<file path="src/rtl/fifo_rd_pkg.sv">
// Shared types and helpers for the FIFO read-side stream adapter.
package fifo_rd_pkg;

  localparam int MIN_FULL_RATE_DEPTH = 3;

  typedef logic [31:0] perf_cnt_t;

  function automatic int lvl_w(input int depth);
    return $clog2(depth + 1);
  endfunction

endpackage

</file>
<file path="src/rtl/fifo_rd_buf.sv">
// Circular prefetch storage with registered head word and occupancy.
// Pointers wrap explicitly at DEPTH-1, so any depth (not only powers of two) works.
module fifo_rd_buf
  import fifo_rd_pkg::*;
#(
  parameter int DATA_WIDTH = 64,
  parameter int DEPTH      = 3
) (
  input  logic                    clk,
  input  logic                    rst,
  input  logic                    i_wr_en,
  input  logic [DATA_WIDTH-1:0]   i_wr_dat,
  input  logic                    i_pop,
  output logic [DATA_WIDTH-1:0]   o_head_dat,
  output logic [lvl_w(DEPTH)-1:0] o_count
);

  localparam int            PW   = $clog2(DEPTH);
  localparam int            LW   = lvl_w(DEPTH);
  localparam logic [PW-1:0] LAST = PW'(DEPTH - 1);

  logic [DATA_WIDTH-1:0] r_mem [DEPTH];
  logic [PW-1:0]         r_wr_ptr;
  logic [PW-1:0]         r_rd_ptr;
  logic [LW-1:0]         r_count;

  function automatic logic [PW-1:0] ptr_inc(input logic [PW-1:0] p);
    return (p == LAST) ? '0 : p + 1'b1;
  endfunction

  always_ff @(posedge clk) begin
    if (rst) begin
      r_wr_ptr <= '0;
      r_rd_ptr <= '0;
      r_count  <= '0;
    end else begin
      if (i_wr_en) r_wr_ptr <= ptr_inc(r_wr_ptr);
      if (i_pop)   r_rd_ptr <= ptr_inc(r_rd_ptr);
      case ({i_wr_en, i_pop})
        2'b10:   r_count <= r_count + 1'b1;
        2'b01:   r_count <= r_count - 1'b1;
        default: r_count <= r_count;
      endcase
    end
  end

  // Storage needs no reset: contents are only observed while r_count != 0.
  always_ff @(posedge clk) begin
    if (i_wr_en) r_mem[r_wr_ptr] <= i_wr_dat;
  end

  assign o_head_dat = r_mem[r_rd_ptr];
  assign o_count    = r_count;

endmodule

</file>
<file path="src/rtl/fifo_rd_stream.sv">
// FIFO rd_en/empty/dout (1-cycle latency) to registered valid/ready stream; pop at t gives m_valid at t+2.
// Pops are issued from occupancy only, never from m_ready; FIFO_RD_STREAM_PERF_EN adds beat/stall counters.
module fifo_rd_stream
  import fifo_rd_pkg::*;
#(
  parameter int DATA_WIDTH = 64,
  parameter int SKID_DEPTH = 3
) (
  input  logic                         clk,
  input  logic                         rst,
  input  logic                         fifo_empty,
  output logic                         fifo_rd_en,
  input  logic [DATA_WIDTH-1:0]        fifo_dout,
  output logic                         m_valid,
  input  logic                         m_ready,
  output logic [DATA_WIDTH-1:0]        m_data,
  output logic [lvl_w(SKID_DEPTH)-1:0] level
`ifdef FIFO_RD_STREAM_PERF_EN
  ,
  output perf_cnt_t                    beat_cnt,
  output perf_cnt_t                    stall_cnt
`endif
);

  localparam int LW = lvl_w(SKID_DEPTH);

  logic          r_inflight;
  logic [LW-1:0] w_count;
  logic [LW:0]   w_committed;
  logic          w_pop;

  // Words already held plus the one still coming back from the FIFO.
  assign w_committed = {1'b0, w_count} + {{LW{1'b0}}, r_inflight};
  assign fifo_rd_en  = !rst && !fifo_empty && (w_committed < (LW+1)'(SKID_DEPTH));
  assign m_valid     = (w_count != '0);
  assign w_pop       = m_valid && m_ready;
  assign level       = w_count;

  always_ff @(posedge clk) begin
    if (rst) r_inflight <= 1'b0;
    else     r_inflight <= fifo_rd_en;
  end

  fifo_rd_buf #(
    .DATA_WIDTH (DATA_WIDTH),
    .DEPTH      (SKID_DEPTH)
  ) u_buf (
    .clk        (clk),
    .rst        (rst),
    .i_wr_en    (r_inflight),
    .i_wr_dat   (fifo_dout),
    .i_pop      (w_pop),
    .o_head_dat (m_data),
    .o_count    (w_count)
  );

`ifdef FIFO_RD_STREAM_PERF_EN
  perf_cnt_t r_beat_cnt;
  perf_cnt_t r_stall_cnt;

  always_ff @(posedge clk) begin
    if (rst) begin
      r_beat_cnt  <= '0;
      r_stall_cnt <= '0;
    end else begin
      if (w_pop)               r_beat_cnt  <= r_beat_cnt + 1'b1;
      if (m_valid && !m_ready) r_stall_cnt <= r_stall_cnt + 1'b1;
    end
  end

  assign beat_cnt  = r_beat_cnt;
  assign stall_cnt = r_stall_cnt;
`endif

`ifndef SYNTHESIS
  a_no_overcommit: assert property (@(posedge clk) disable iff (rst)
    w_committed <= (LW+1)'(SKID_DEPTH));
  a_no_write_full: assert property (@(posedge clk) disable iff (rst)
    !(r_inflight && (w_count == LW'(SKID_DEPTH))));
`endif

endmodule

</file>
<file path="config.mk">
export PLATFORM = asap7
export DESIGN_NAME = fifo_rd_stream
export DESIGN_NICKNAME = d
export VERILOG_FILES = /design/src/rtl/fifo_rd_pkg.sv /design/src/rtl/fifo_rd_buf.sv /design/src/rtl/fifo_rd_stream.sv
export SDC_FILE = /design/constraint.sdc
export NUM_CORES = 1
export LEC_CHECK = 0
export ABC_CLOCK_PERIOD_IN_PS = 220
export BUFFER_PORTS_ARGS = -buffer_cell BUFx2_ASAP7_75t_R
export CAP_MARGIN = 20
export CORE_MARGIN = 1
export CORE_UTILIZATION = 44
export CORNER = TC
export CTS_CLUSTER_DIAMETER = 25
export CTS_CLUSTER_SIZE = 30
export DETAILED_ROUTE_END_ITERATION = 12
export PLACE_DENSITY = 0.79
export SKIP_LAST_GASP = 1
export SLEW_MARGIN = 20
export SYNTH_ARGS = -nofsm -noshare
export SYNTH_HDL_FRONTEND = slang
export SYNTH_HIERARCHICAL = 1
export SYNTH_MINIMUM_KEEP_SIZE = 0
export SYNTH_SLANG_ARGS = --single-unit
</file>
<file path="constraint.sdc">
# times in ps, capacitances in fF
create_clock -name clk -period 220 [get_ports clk]
set_clock_uncertainty 20 [all_clocks]
set_input_delay 22 -clock clk [delete_from_list [all_inputs] [get_ports clk]]
set_output_delay 22 -clock clk [all_outputs]
set_load 2 [all_outputs]
</file>
# After elaboration in Yosys (flattened, before gate mapping)

Memories as Yosys holds them, arrays and structs flattened. A register that Yosys moved wholly into a read port is not among the register bits.
Cells that the tools add are included.

Register bits: 7
Bits in latches: 0
Bits in writable memories: 192
Memory bits (read-only): 0
Input port bits: 68
Output and inout bits: 68
Logic and storage cells: 29
Memories kept: 1

Memory list:

| name        | depth | width | read ports | clocked after Yosys merged registers in | write ports | RTL line          | text |
|---|---|---|---|---|---|---|---|
| u_buf.r_mem | 3     | 64    | 1          | 1                                       | 1           | fifo_rd_buf.sv:22 | `logic [DATA_WIDTH-1:0] r_mem [DEPTH];` |

Add/sub/neg operators: 5
Multipliers: 0
Div/mod/pow operators: 0
$lt $le $gt $ge: 1
Equality and inequality tests: 4
Shifts and indexed selects: 0
Mux-type cells: 7
Bitwise operators: 0
Reduce and logical (&&, ||, !) cells: 7

Operator list:

| kind                | count |
|---|---|
| $mux 2              | 4 |
| $add 2x1->2 const B | 3 |
| $eq 2x2->1 const B  | 3 |
| $pmux 2 s2          | 1 |
| $reduce_bool 2->1   | 2 |
| $add 2x1->3         | 1 |
| $logic_and 1x1->1   | 3 |
| $lt 3x2->1 const B  | 1 |
| $eq 2x1->1 const B  | 1 |
| $logic_not 1->1     | 2 |
| $mux 1              | 2 |
| $sub 2x1->2 const B | 1 |

# Logic depth before layout (Yosys ltp)

Gate-level depths: netlist of run 1.

Depth after elaboration: 4
Mapped depth: 7
Gate-level depth less buffers: 7

# By module

The synthesis of run 1 kept the hierarchy.

Modules (own cells, without submodules):

| module         | instances | cells an instance | area an instance (um^2) | seq. area each (um^2) |
|---|---|---|---|---|
| fifo_rd_buf    | 1         | 1,005             | 132.663                 | 58.320 |
| fifo_rd_stream | 1         | 7                 | 0.962                   | 0.292 |

# Worst setup path before layout of run 1

Ideal clock, no wire load.

Path kind: register to register
Start: register u_buf.r_count[0], in the netlist u_buf/o_count[0]
End: register u_buf.r_count[1], in the netlist u_buf/o_count[1]
Setup time: 19.5 ps
Arrival time: 221.7 ps
Data required time: 180.5 ps
Slack: -41.1 ps
Cell stages (with the launch flop): 8
Buffers on the path: 0
Period minus slack after synthesis: 261.1 ps
Path through: DFFHQNx1 > INVx1 > OR2x2 > AND2x2 > INVx1 > OR3x1 > AND4x1 > AO21x1

Cells in the longest elaborated chain, start to end: 4
Elaborated cells on any way between the ends: 8
Those cells by class: add/sub (2); eq/ne (2); mux (1); reduce/logical (3)

RTL lines:

| what                                            | RTL line             | text |
|---|---|---|
| from (decl)                                     | fifo_rd_buf.sv:25    | `logic [LW-1:0] r_count;` |
| from (signal assigned)                          | fifo_rd_buf.sv:40    | `2'b10: r_count <= r_count + 1'b1;` |
| from (signal assigned)                          | fifo_rd_buf.sv:41    | `2'b01: r_count <= r_count - 1'b1;` |
| from (signal assigned)                          | fifo_rd_buf.sv:42    | `default: r_count <= r_count;` |
| $reduce_bool 2->1 (*)                           | fifo_rd_stream.sv:35 | `assign m_valid = (w_count != '0);` |
| net m_valid                                     | fifo_rd_stream.sv:14 | `output logic m_valid,` |
| $logic_and 1x1->1 (*)                           | fifo_rd_stream.sv:36 | `assign w_pop = m_valid && m_ready;` |
| net w_pop                                       | fifo_rd_stream.sv:30 | `logic w_pop;` |
| $eq 2x1->1 or $eq 2x2->1 (tied branches)        | fifo_rd_buf.sv:39    | `case ({i_wr_en, i_pop})` |
| $pmux 2 s2 or $reduce_bool 2->1 (tied branches) | -                    |  |

The timed path passes the listed nets; every way through them passes the cells marked *.
A chain may end at the register's enable or synchronous reset.

==> summary.md, run 1 <==
| Metric | Value |
|---|---|
| Routed wl M3 | `1.42 mm` |
| Crit start category | `flop` |
| Synth unique cells | `21` |
| Ratio of cells with drive above 1 in the final layout | `0.557` |
| WL M4 | `216 um` |
| Die area | `377 um^2` |
| CTS tree | `built` |
| H-tree depth | `1` |
| Routed via count | `9955` |
| Synthesized Nets | `1080` |
| Worst Hold Class | `primary input to flop` |
| Largest net degree at the start of global routing | `37` |
| Root buf cell | `BUFx4` |
| Hold path startpoint | `fifo_dout[34]` |
| I/O pins | `136` |
| DRT Pass-1 Iters | `4` |
| First-iteration detailed-routing DRC count | `150` |
| Final Util | `0.586` |
| Mapped cell area | `134 um^2` |
| Req. time, crit path | `178 ps` |
| Synthesized area per cell | `0.132 um^2` |
| Final layout net count | `1527` |
| Post-DP Area | `148 um^2` |
| Routed M2 length | `1.07 mm` |
| Final Hold Fails | `0` |
| Port Buf Inserts | `135` |
| HPWL Detailed | `1.56 mm` |
| Relative slew slack | `0.738` |
| Failing checks | `setup timing` |
| Vias per cell | `6.27` |
| Fillers | `1301` |
| RSZ-0062 raised after global routing | `true` |
| TritonCTS Buffers | `10` |
| Most frequent cells in the layout | `BUFx2 (423), NOR2x1 (213), DFFHQNx1 (199)` |
| Worst setup EP type | `primary output` |
| Final ANT Viol Nets | `0` |
| Tcrit/Tclk final | `1.59` |
| Ant diodes | `0` |
| Die H | `19.4 um` |
| Post-route cell area | `176 um^2` |
| Synth warn | `33` |
| Clock-pin slew on the worst setup and hold paths | `33 ps` |
| Static Leak | `164 nW` |
| WS Path Type | `flop to primary output` |
| Area delta synth->final | `31.8%` |
| Routed WL per cell | `1.77 um` |
| Setup violators final | `268` |
| Pwr Density | `25600 nW/um^2` |
| Total Power Consumption | `4.51 mW` |
| Worst-margin pin slew | `83.8 ps` |
| CTS max path bufs | `3` |
| Core box area | `300 um^2` |
| Vias in the first global route | `9408` |
| WL final | `2.81 mm` |
| Fin crit period | `349 ps` |
| Worst setup margin | `-129 ps` |
| Initial Utilization | `0.445` |
| Sequential element share of the synthesized area | `0.439` |
| Mapped Cells | `1012` |
| WP data arrival | `307 ps` |
| DRC violations left | `0` |
| Clock latency on the worst-skew pair | `87 ps` |
| Worst VDD drop | `0.00722 V` |
| GRT overflow | `0` |
| Die W | `19.4 um` |
| First-pass GRT wire length | `4.39 mm` |
| Slew Limit Fails | `0` |
| Commonest non-fill, non-tap cell in the layout | `BUFx2` |
| Status | `complete, but fails checks` |
| Core Rows | `64` |
| Final Wtd Congestion | `0.520` |
| Max Fclk | `2870 MHz` |
| Reg2Reg Launch Point | `u_buf/r_wr_ptr[0]` |
| Crit Path Max Fanout | `19` |
| MaxCap Viol Count | `0` |
| Clk sinks | `201` |
| GRT Util Overall | `0.0860` |
| Yosys reg bits | `201` |
path summary, 6_finish.rpt:
check	slack (ps)	to	cells after the start
setup / recovery	-129	m_data[18]	6
hold reg to reg	51	u_buf/r_mem[1][2]	2
setup reg to reg	-57	u_buf/r_mem[1][14]	5
hold / removal	3	u_buf/r_mem[2][34]	6
flip-flops by register name, indices dropped and copies added, names as in the netlist, named ones only:
signal / cells
r_inflight: 1
u_buf/r_rd_ptr: 2
u_buf/r_mem: 192
u_buf/r_wr_ptr: 2
u_buf/o_count: 2
cell usage after synthesis:
cell | number | area, um^2
NOR2x1 | 259 | 22.7
DFFHQNx1 | 201 | 58.6
AO21x2 | 156 | 15.9
AO21x1 | 102 | 8.92
INVx1 | 72 | 3.15
OA21x2 | 68 | 6.94
NAND2x1 | 65 | 5.69
BUFx2 | 23 | 1.68
BUFx3 | 21 | 1.84
BUFx12f | 19 | 4.99
BUFx4f | 5 | 0.583
AND2x2 | 4 | 0.350
AND3x4 | 3 | 0.612
BUFx6f | 3 | 0.437
AND3x1 | 2 | 0.175
NOR3x1 | 2 | 0.321
OR3x1 | 2 | 0.175
XNOR2x2 | 2 | 0.321
AND4x1 | 1 | 0.102
INVx3 | 1 | 0.0729
OR2x2 | 1 | 0.0875
through the flow:
| stage | hold slack, ps | std cells | TNS (ps) | setup WS [ps] |
|---|---|---|---|---|
| floorplan | -1.13 | 1012 | -307 | -24.0 |
| global placement | 20.1 | 1258 | -2645 | -34.9 |
| detailed placement | 20.7 | 1258 | -3077 | -35.4 |
| CTS | -77.7 | 1544 | -13972 | -126 |
| global route | 0.0455 | 1587 | -16486 | -139 |
| finish | 2.69 | 1587 | -13727 | -129 |
cell families after synthesis:
kind of cell              Yosys count  synth area share
buffers and inverters             144            0.0954
xor gates and xnor gates            2           0.00240
AOI/OAI and AO/OA                 326             0.238
and+or+nand+nor                   339             0.226
DFF                               201             0.439
metal layers:
metal  global-route usage  vias up
M4                 0.0171      100
M1                      -     4127
M2                  0.194     5226
M3                  0.182      500
M5                 0.0224        2
M6                      0        0
M7                      0        -
worst max-delay path, cell delays in order, from the launching register on:
cell and delay [ps]:
DFFHQNx3 77, BUFx6f 30, BUFx12f 23, NAND2x1 17, OA21x2 24, AO21x1 18
BUFx2 21
layout make-up:
| class | instances | area [um^2] | area share |
|---|---|---|---|
| clock buffer | 11 | 1.71 | 0.00968 |
| clock inverter | 1 | 0.350 | 0.00199 |
| inverter | 73 | 3.30 | 0.0187 |
| multi-input combinational | 670 | 65.9 | 0.374 |
| sequential | 201 | 58.7 | 0.333 |
| tap | 128 | 3.73 | 0.0212 |
| timing repair buffer | 503 | 42.5 | 0.241 |
power by group:
group	internal [mW]	total, mW	switching, mW	leakage, nW
registers	1.68	1.98	0.299	45.9
logic	1.23	2.05	0.815	116
clock network	0.156	0.479	0.323	2.44
total	3.07	4.51	1.44	164
repair_timing:
item,in CTS,in global routing
gates resized for setup,34,16
gates cloned,9,0
pin swaps,4,1
endpoints found under the setup margin,263,268
setup buffers,7,2
hold buffers,258,41
endpoints found under the hold margin,201,50
Note: power is estimated with default switching activity, not from simulation.
==> inputs of run 2 (changes only) <==
--- a/config.mk
+++ b/config.mk
@@ -5,6 +5,7 @@
 export SDC_FILE = /design/constraint.sdc
 export NUM_CORES = 1
 export LEC_CHECK = 0
+export ABC_AREA = 1
 export ABC_CLOCK_PERIOD_IN_PS = 220
 export BUFFER_PORTS_ARGS = -buffer_cell BUFx2_ASAP7_75t_R
 export CAP_MARGIN = 20
@@ -14,7 +15,7 @@
 export CTS_CLUSTER_DIAMETER = 25
 export CTS_CLUSTER_SIZE = 30
 export DETAILED_ROUTE_END_ITERATION = 12
-export PLACE_DENSITY = 0.79
+export PLACE_DENSITY = 0.78
 export SKIP_LAST_GASP = 1
 export SLEW_MARGIN = 20
 export SYNTH_ARGS = -nofsm -noshare
==> summary.md, run 2 <==
| Metric | Value |
|---|---|
| HPWL Detailed | `1.84 mm` |
| Final layout net count | `1680` |
| Worst Reg-to-Reg Cells | `7` |
| H-tree depth | `1` |
| Max reg flops | `192` |
| Hold path endpoint | `u_buf/o_count[1]` |
| Worst Hold Depth | `8` |
| Share of power burned in registers | `0.407` |
| Synth area leader | `DFFHQNx1` |
| Die H | `19.7 um` |
| RR Endpoint | `u_buf/r_mem[0][22]` |
| Crit start category | `flop` |
| Mapped cell area | `138 um^2` |
| Port Buf Inserts | `135` |
| Commonest non-fill, non-tap cell in the layout | `BUFx2` |
| Synth unique cells | `25` |
| Combinational Power Share | `0.490` |
| Failing checks | `setup timing` |
| Clock latency on the worst-skew pair | `89 ps` |
| Async SR Flop Fraction | `0` |
| Core Rows | `65` |
| Final Wtd Congestion | `0.542` |
| Final Hold Fails | `0` |
| Top cell type's share of synthesized area | `0.424` |
| Dpl ws | `-23.4 ps` |
| Routed WL per cell | `2.06 um` |
| Req. time, crit path | `178 ps` |
| Vias per cell | `6.41` |
| Mapped Cells | `1078` |
| MaxCap Viol Count | `0` |
| Initial Utilization | `0.446` |
| Worst setup EP type | `primary output` |
| Final Util | `0.671` |
| Routed M2 length | `1.27 mm` |
| Ant diodes | `0` |
| CTS max path bufs | `3` |
| WP data arrival | `300 ps` |
| Ratio of cells with drive above 1 in the final layout | `0.507` |
| Worst VDD drop | `0.00757 V` |
| Setup_tns | `-12722 ps` |
| Synthesized Nets | `1146` |
| Slew Limit Fails | `0` |
| Tcrit/Tclk final | `1.56` |
| Fin crit period | `342 ps` |
| Routed via count | `11200` |
| GRT overflow | `0` |
| Pint | `3.13 mW` |
| Die area | `389 um^2` |
| First-iteration detailed-routing DRC count | `209` |
| Pwr Density | `23700 nW/um^2` |
| DRT Pass-1 Iters | `4` |
| RSZ-0062 raised after global routing | `true` |
| Largest cells by area after synthesis | `DFFHQNx1 (42%), OAI21x1 (11%), NOR2x1 (8.4%), AO21x1 (8.2%), OAI22x1 (6.8%)` |
| WL final | `3.59 mm` |
| Synthesized area per cell | `0.128 um^2` |
| Worst Hold Class | `primary input to flop` |
| Worst hold margin | `0.883 ps` |
| TritonCTS Buffers | `10` |
| Yosys reg bits | `201` |
| CTS tree | `built` |
| Crit Path Max Fanout | `7` |
| WS Path Type | `flop to primary output` |
| Clock-pin slew on the worst setup and hold paths | `37 ps` |
| Switching part of the total power | `0.364` |
| Commonest cells post-synth | `DFFHQNx1 (201), INVx1 (201), NOR2x1 (133), OAI21x1 (131), AO21x1 (130)` |
| Fillers | `1129` |
| Clock Power Share | `0.102` |
| Relative slew slack | `0.803` |
| Area delta synth->final | `50.4%` |
| Vias in the first global route | `10900` |
| First-pass GRT wire length | `5.46 mm` |
| Routed wl M3 | `1.97 mm` |
| Largest net degree at the start of global routing | `32` |
| Largest reg by FF count | `u_buf/r_mem` |
| WL M4 | `257 um` |
| Hold path startpoint | `m_ready` |
| Clk sinks | `201` |
| Worst setup margin | `-122 ps` |
| Most frequent cells in the layout | `BUFx2 (397), DFFHQNx1 (199), INVx1 (197)` |
| Setup violators final | `268` |
| Sequential element share of the synthesized area | `0.424` |
| Top_reg_cell synth | `DFFHQNx1` |
| Max Fclk | `2920 MHz` |
| Reg2Reg Launch Point | `r_inflight` |
| Synth warn | `33` |
| Root buf cell | `BUFx4` |
| DRC violations left | `0` |
| Die W | `19.7 um` |
| Core box area | `310 um^2` |
| Final ANT Viol Nets | `0` |
| P_sw | `1.80 mW` |
| I/O pins | `136` |
| Flop2flop setup slack | `-41 ps` |
| Static Leak | `212 nW` |
| Worst-margin pin slew | `63.1 ps` |
| GRT Util Overall | `0.108` |
| Status | `complete, but fails checks` |
==> run 2: cell types whose count changed after synthesis, sizes merged, moves of 3 or more <==
| cell | previous run | this run |
|---|---|---|
| INV | 73 | 204 |
| OAI21 | 0 | 131 |
| AO21 | 258 | 130 |
| NOR2 | 259 | 133 |
| OA21 | 68 | 1 |
| NAND2 | 65 | 131 |
| OAI22 | 0 | 64 |
| AND3 | 5 | 2 |
| AOI21 | 0 | 3 |
==> run 2: worst max-delay path by stage <==
stage                          to       start  slack (ps)
2_1_floorplan  u_buf/r_mem[1][54]  r_inflight         -22
3_3_place_gp   u_buf/r_mem[2][36]  r_inflight         -19
3_5_place_dp   u_buf/r_mem[2][37]  r_inflight         -23
4_1_cts                m_data[39]        flop        -116
5_1_grt                m_data[38]        flop        -131
6_report               m_data[38]        flop        -122
==> run 2: cell type report <==
| class | count | area [um^2] | share of cell area |
|---|---|---|---|
| repair buffers | 592 | 62.0 | 0.298 |
| clock inverters | 1 | 0.350 | 0.00168 |
| multi-input cells | 603 | 72.1 | 0.347 |
| inverters | 204 | 9.07 | 0.0436 |
| flip-flops and latches | 201 | 58.7 | 0.282 |
| clock buffers | 14 | 1.92 | 0.00926 |
| well taps | 130 | 3.79 | 0.0182 |
==> run 2: worst max-delay path, stage by stage, from the launching register on <==
cell and delay, ps:
DFFHQNx3 84, BUFx12f 28, BUFx3 24, AO21x1 25, OAI22x1 18, BUFx3 26
==> run 2: metal layers <==
| metal | vias up | share of wire | track usage |
|---|---|---|---|
| M1 | 4426 | - | - |
| M3 | 627 | 0.55 | 0.253 |
| M6 | 0 | 0 | 0 |
| M4 | 120 | 0.072 | 0.0182 |
| M2 | 6011 | 0.35 | 0.229 |
| M7 | - | 0 | 0 |
| M5 | 0 | 0.026 | 0.0187 |
==> run 2: through the flow <==
step                      power, mW  instance area [um^2]  instances
after global routing           5.07                   208       1745
after floorplan                3.52                   142       1078
after CTS                      4.84                   203       1699
final                          4.93                   208       1745
after global placement         3.87                   155       1355
after detailed placement       3.90                   155       1355
==> run 2: kinds of logic after synthesis <==
logic type / Yosys count / synth area share
XOR/XNOR: 2 / 0.00232
AND/OR/NAND/NOR: 272 / 0.190
buffers and inverters: 274 / 0.120
AO/OA/AOI/OAI: 329 / 0.264
flip-flops: 201 / 0.424
==> run 2: what timing repair did <==
| action | 4_1_cts | 5_1_grt |
|---|---|---|
| hold endpoints to repair | 201 | 45 |
| hold buffers | 284 | 43 |
| endpoints found under the setup margin | 264 | 268 |
| setup buffers | 12 | 5 |
| gates resized for setup | 374 | 28 |
| pin swaps | 40 | 33 |
| gates cloned | 34 | 1 |
==> run 2: power groups by stage <==
stage          Combinational (mW)  Sequential (mW)  Clock (mW)
4_1_cts                      2.34             2.00       0.503
2_1_floorplan                1.53             1.99           0
5_1_grt                      2.51             2.03       0.530
3_5_place_dp                 1.89             2.01           0
6_report                     2.42             2.01       0.504
3_3_place_gp                 1.87             2.01           0
==> inputs of run 3 (changes only) <==
--- a/config.mk
+++ b/config.mk
@@ -16,7 +16,6 @@
 export CTS_CLUSTER_SIZE = 30
 export DETAILED_ROUTE_END_ITERATION = 12
 export PLACE_DENSITY = 0.78
-export SKIP_LAST_GASP = 1
 export SLEW_MARGIN = 20
 export SYNTH_ARGS = -nofsm -noshare
 export SYNTH_HDL_FRONTEND = slang
==> summary.md, run 3 (synthesis gave the netlist of run 2 again) <==
| Metric | Value |
|---|---|
| Largest reg by FF count | `u_buf/r_mem` |
| Die area | `389 um^2` |
| First-pass GRT wire length | `5.46 mm` |
| Crit path max-delay family | `flip-flops` |
| Max Fclk | `2910 MHz` |
| Root buf cell | `BUFx4` |
| Slowest stage delay, CP | `85 ps` |
| Final ANT Viol Nets | `0` |
| Ratio of cells with drive above 1 in the final layout | `0.507` |
| Final Non-Filler Cells | `1745` |
| Req. time, crit path | `178 ps` |
| Crit start category | `flop` |
| Area delta synth->final | `50.4%` |
| DRC violations left | `0` |
| Die W | `19.7 um` |
| Critical-path cell list | `BUFx12f > BUFx3 > AO21x1 > OAI22x1 > BUFx3` |
| MaxCap Viol Count | `0` |
| Final Wtd Congestion | `0.542` |
| Slew Limit Fails | `0` |
| Clock latency on the worst-skew pair | `91 ps` |
| CTS tree | `built` |
| Commonest non-fill, non-tap cell in the layout | `BUFx2` |
| Routed via count | `11200` |
| Routed WL per cell | `2.05 um` |
| Crit Path Max Fanout | `7` |
| Failing checks | `setup timing` |
| Setup violators final | `268` |
| Worst Hold Class | `primary input to flop` |
| Worst setup EP type | `primary output` |
| HPWL Detailed | `1.84 mm` |
| Port Buf Inserts | `135` |
| Vias in the first global route | `10900` |
| Worst VDD drop | `0.00759 V` |
| Slowest CP cell | `DFFHQNx3` |
| DRT Pass-1 Iters | `4` |
| Worst hold margin | `0.981 ps` |
| Clock-pin slew on the worst setup and hold paths | `37 ps` |
| Worst setup margin | `-124 ps` |
| Cell Count Post-Placement | `1355` |
| Status | `complete, but fails checks` |
| Relative slew slack | `0.802` |
| Initial Utilization | `0.446` |
| WS Path Type | `flop to primary output` |
| Hold path startpoint | `m_ready` |
| RSZ-0062 raised after global routing | `true` |
| Static Leak | `212 nW` |
| Die H | `19.7 um` |
| Tcrit/Tclk final | `1.56` |
| Reg2Reg Launch Point | `r_inflight` |
| Largest net degree at the start of global routing | `32` |
| Hold path endpoint | `u_buf/o_count[1]` |
| Flop2flop setup slack | `-41 ps` |
| Pwr Density | `23700 nW/um^2` |
| Core Rows | `65` |
| Worst path most repeated cell | `BUFx3` |
| Most frequent cells in the layout | `BUFx2 (397), DFFHQNx1 (199), INVx1 (197)` |
| CTS max path bufs | `3` |
| Final Hold Fails | `0` |
| GRT overflow | `0` |
| WP data arrival | `302 ps` |
| Worst Hold Depth | `8` |
| Total Power Consumption | `4.93 mW` |
| Final layout net count | `1680` |
| Buf/Inv on CP | `3` |
| GRT Util Overall | `0.109` |
| RR Endpoint | `u_buf/r_mem[0][22]` |
| First-iteration detailed-routing DRC count | `210` |
| Vias per cell | `6.44` |
| Fin crit period | `344 ps` |
| I/O pins | `136` |
| Max reg flops | `192` |
| Clk sinks | `201` |
| WL final | `3.58 mm` |
| Fillers | `1130` |
| Core box area | `310 um^2` |
| Worst-margin pin slew | `63.3 ps` |
| TritonCTS Buffers | `10` |
| Ant diodes | `0` |
| H-tree depth | `1` |
| Final Util | `0.671` |
| Worst Reg-to-Reg Cells | `7` |
run 3: power breakdown:
part / switching (mW) / internal (mW)
Sequential: 0.250 / 1.76
Clock: 0.337 / 0.169
Combinational: 1.21 / 1.20
Total: 1.80 / 3.13
run 3: cell type report:
cell class / count / area (um^2) / share of cell area
clock buffers: 14 / 1.92 / 0.00925
inverters: 204 / 9.07 / 0.0436
clock inverters: 1 / 0.350 / 0.00168
repair buffers: 592 / 62.1 / 0.299
well taps: 130 / 3.79 / 0.0182
multi-input cells: 603 / 72.1 / 0.347
flip-flops and latches: 201 / 58.7 / 0.282
run 3: per-stage QoR:
| step | TNS [ps] | worst slack, ps | cell area [um^2] |
|---|---|---|---|
| finish | -12910 | -124 | 208 |
| floorplan | -3540 | -22.1 | 142 |
| global route | -14667 | -130 | 208 |
| CTS | -12385 | -116 | 203 |
| detailed placement | -3601 | -23.4 | 155 |
| global placement | -3183 | -19.2 | 155 |
run 3: how the worst max path moves through the flow:
stage	startpoint	endpoint	slack [ps]	cells after the start
floorplan	r_inflight	u_buf/r_mem[1][54]	-22	7
global placement	r_inflight	u_buf/r_mem[2][36]	-19	6
detailed placement	r_inflight	u_buf/r_mem[2][37]	-23	7
CTS	flop	m_data[39]	-116	5
global route	flop	m_data[54]	-130	5
finish	flop	m_data[38]	-124	5
run 3: timing repair:
| action | 4_1_cts | 5_1_grt |
|---|---|---|
| setup endpoints to repair | 264 | 268 |
| hold buffers | 284 | 43 |
| gates cloned | 34 | 1 |
| hold endpoints to repair | 201 | 45 |
| pin swaps | 40 | 32 |
| setup buffers | 12 | 3 |
| gates resized for setup | 378 | 21 |
run 3: per-layer routing:
metal | wire length (um) | global-route usage | vias up
M1 | - | - | 4426
M2 | 1270 | 0.227 | 6068
M3 | 1960 | 0.254 | 616
M4 | 252 | 0.0184 | 121
M5 | 99 | 0.0193 | 0
M6 | 0 | 0 | 0
M7 | 0 | 0 | -
run 3: worst min-delay path: stages:
cell     delay (ps)
BUFx2            15
BUFx2            17
BUFx2            17
AND2x4           20
OAI21x1          13
OAI21x1           9
OAI21x1          11
NOR2x1            8
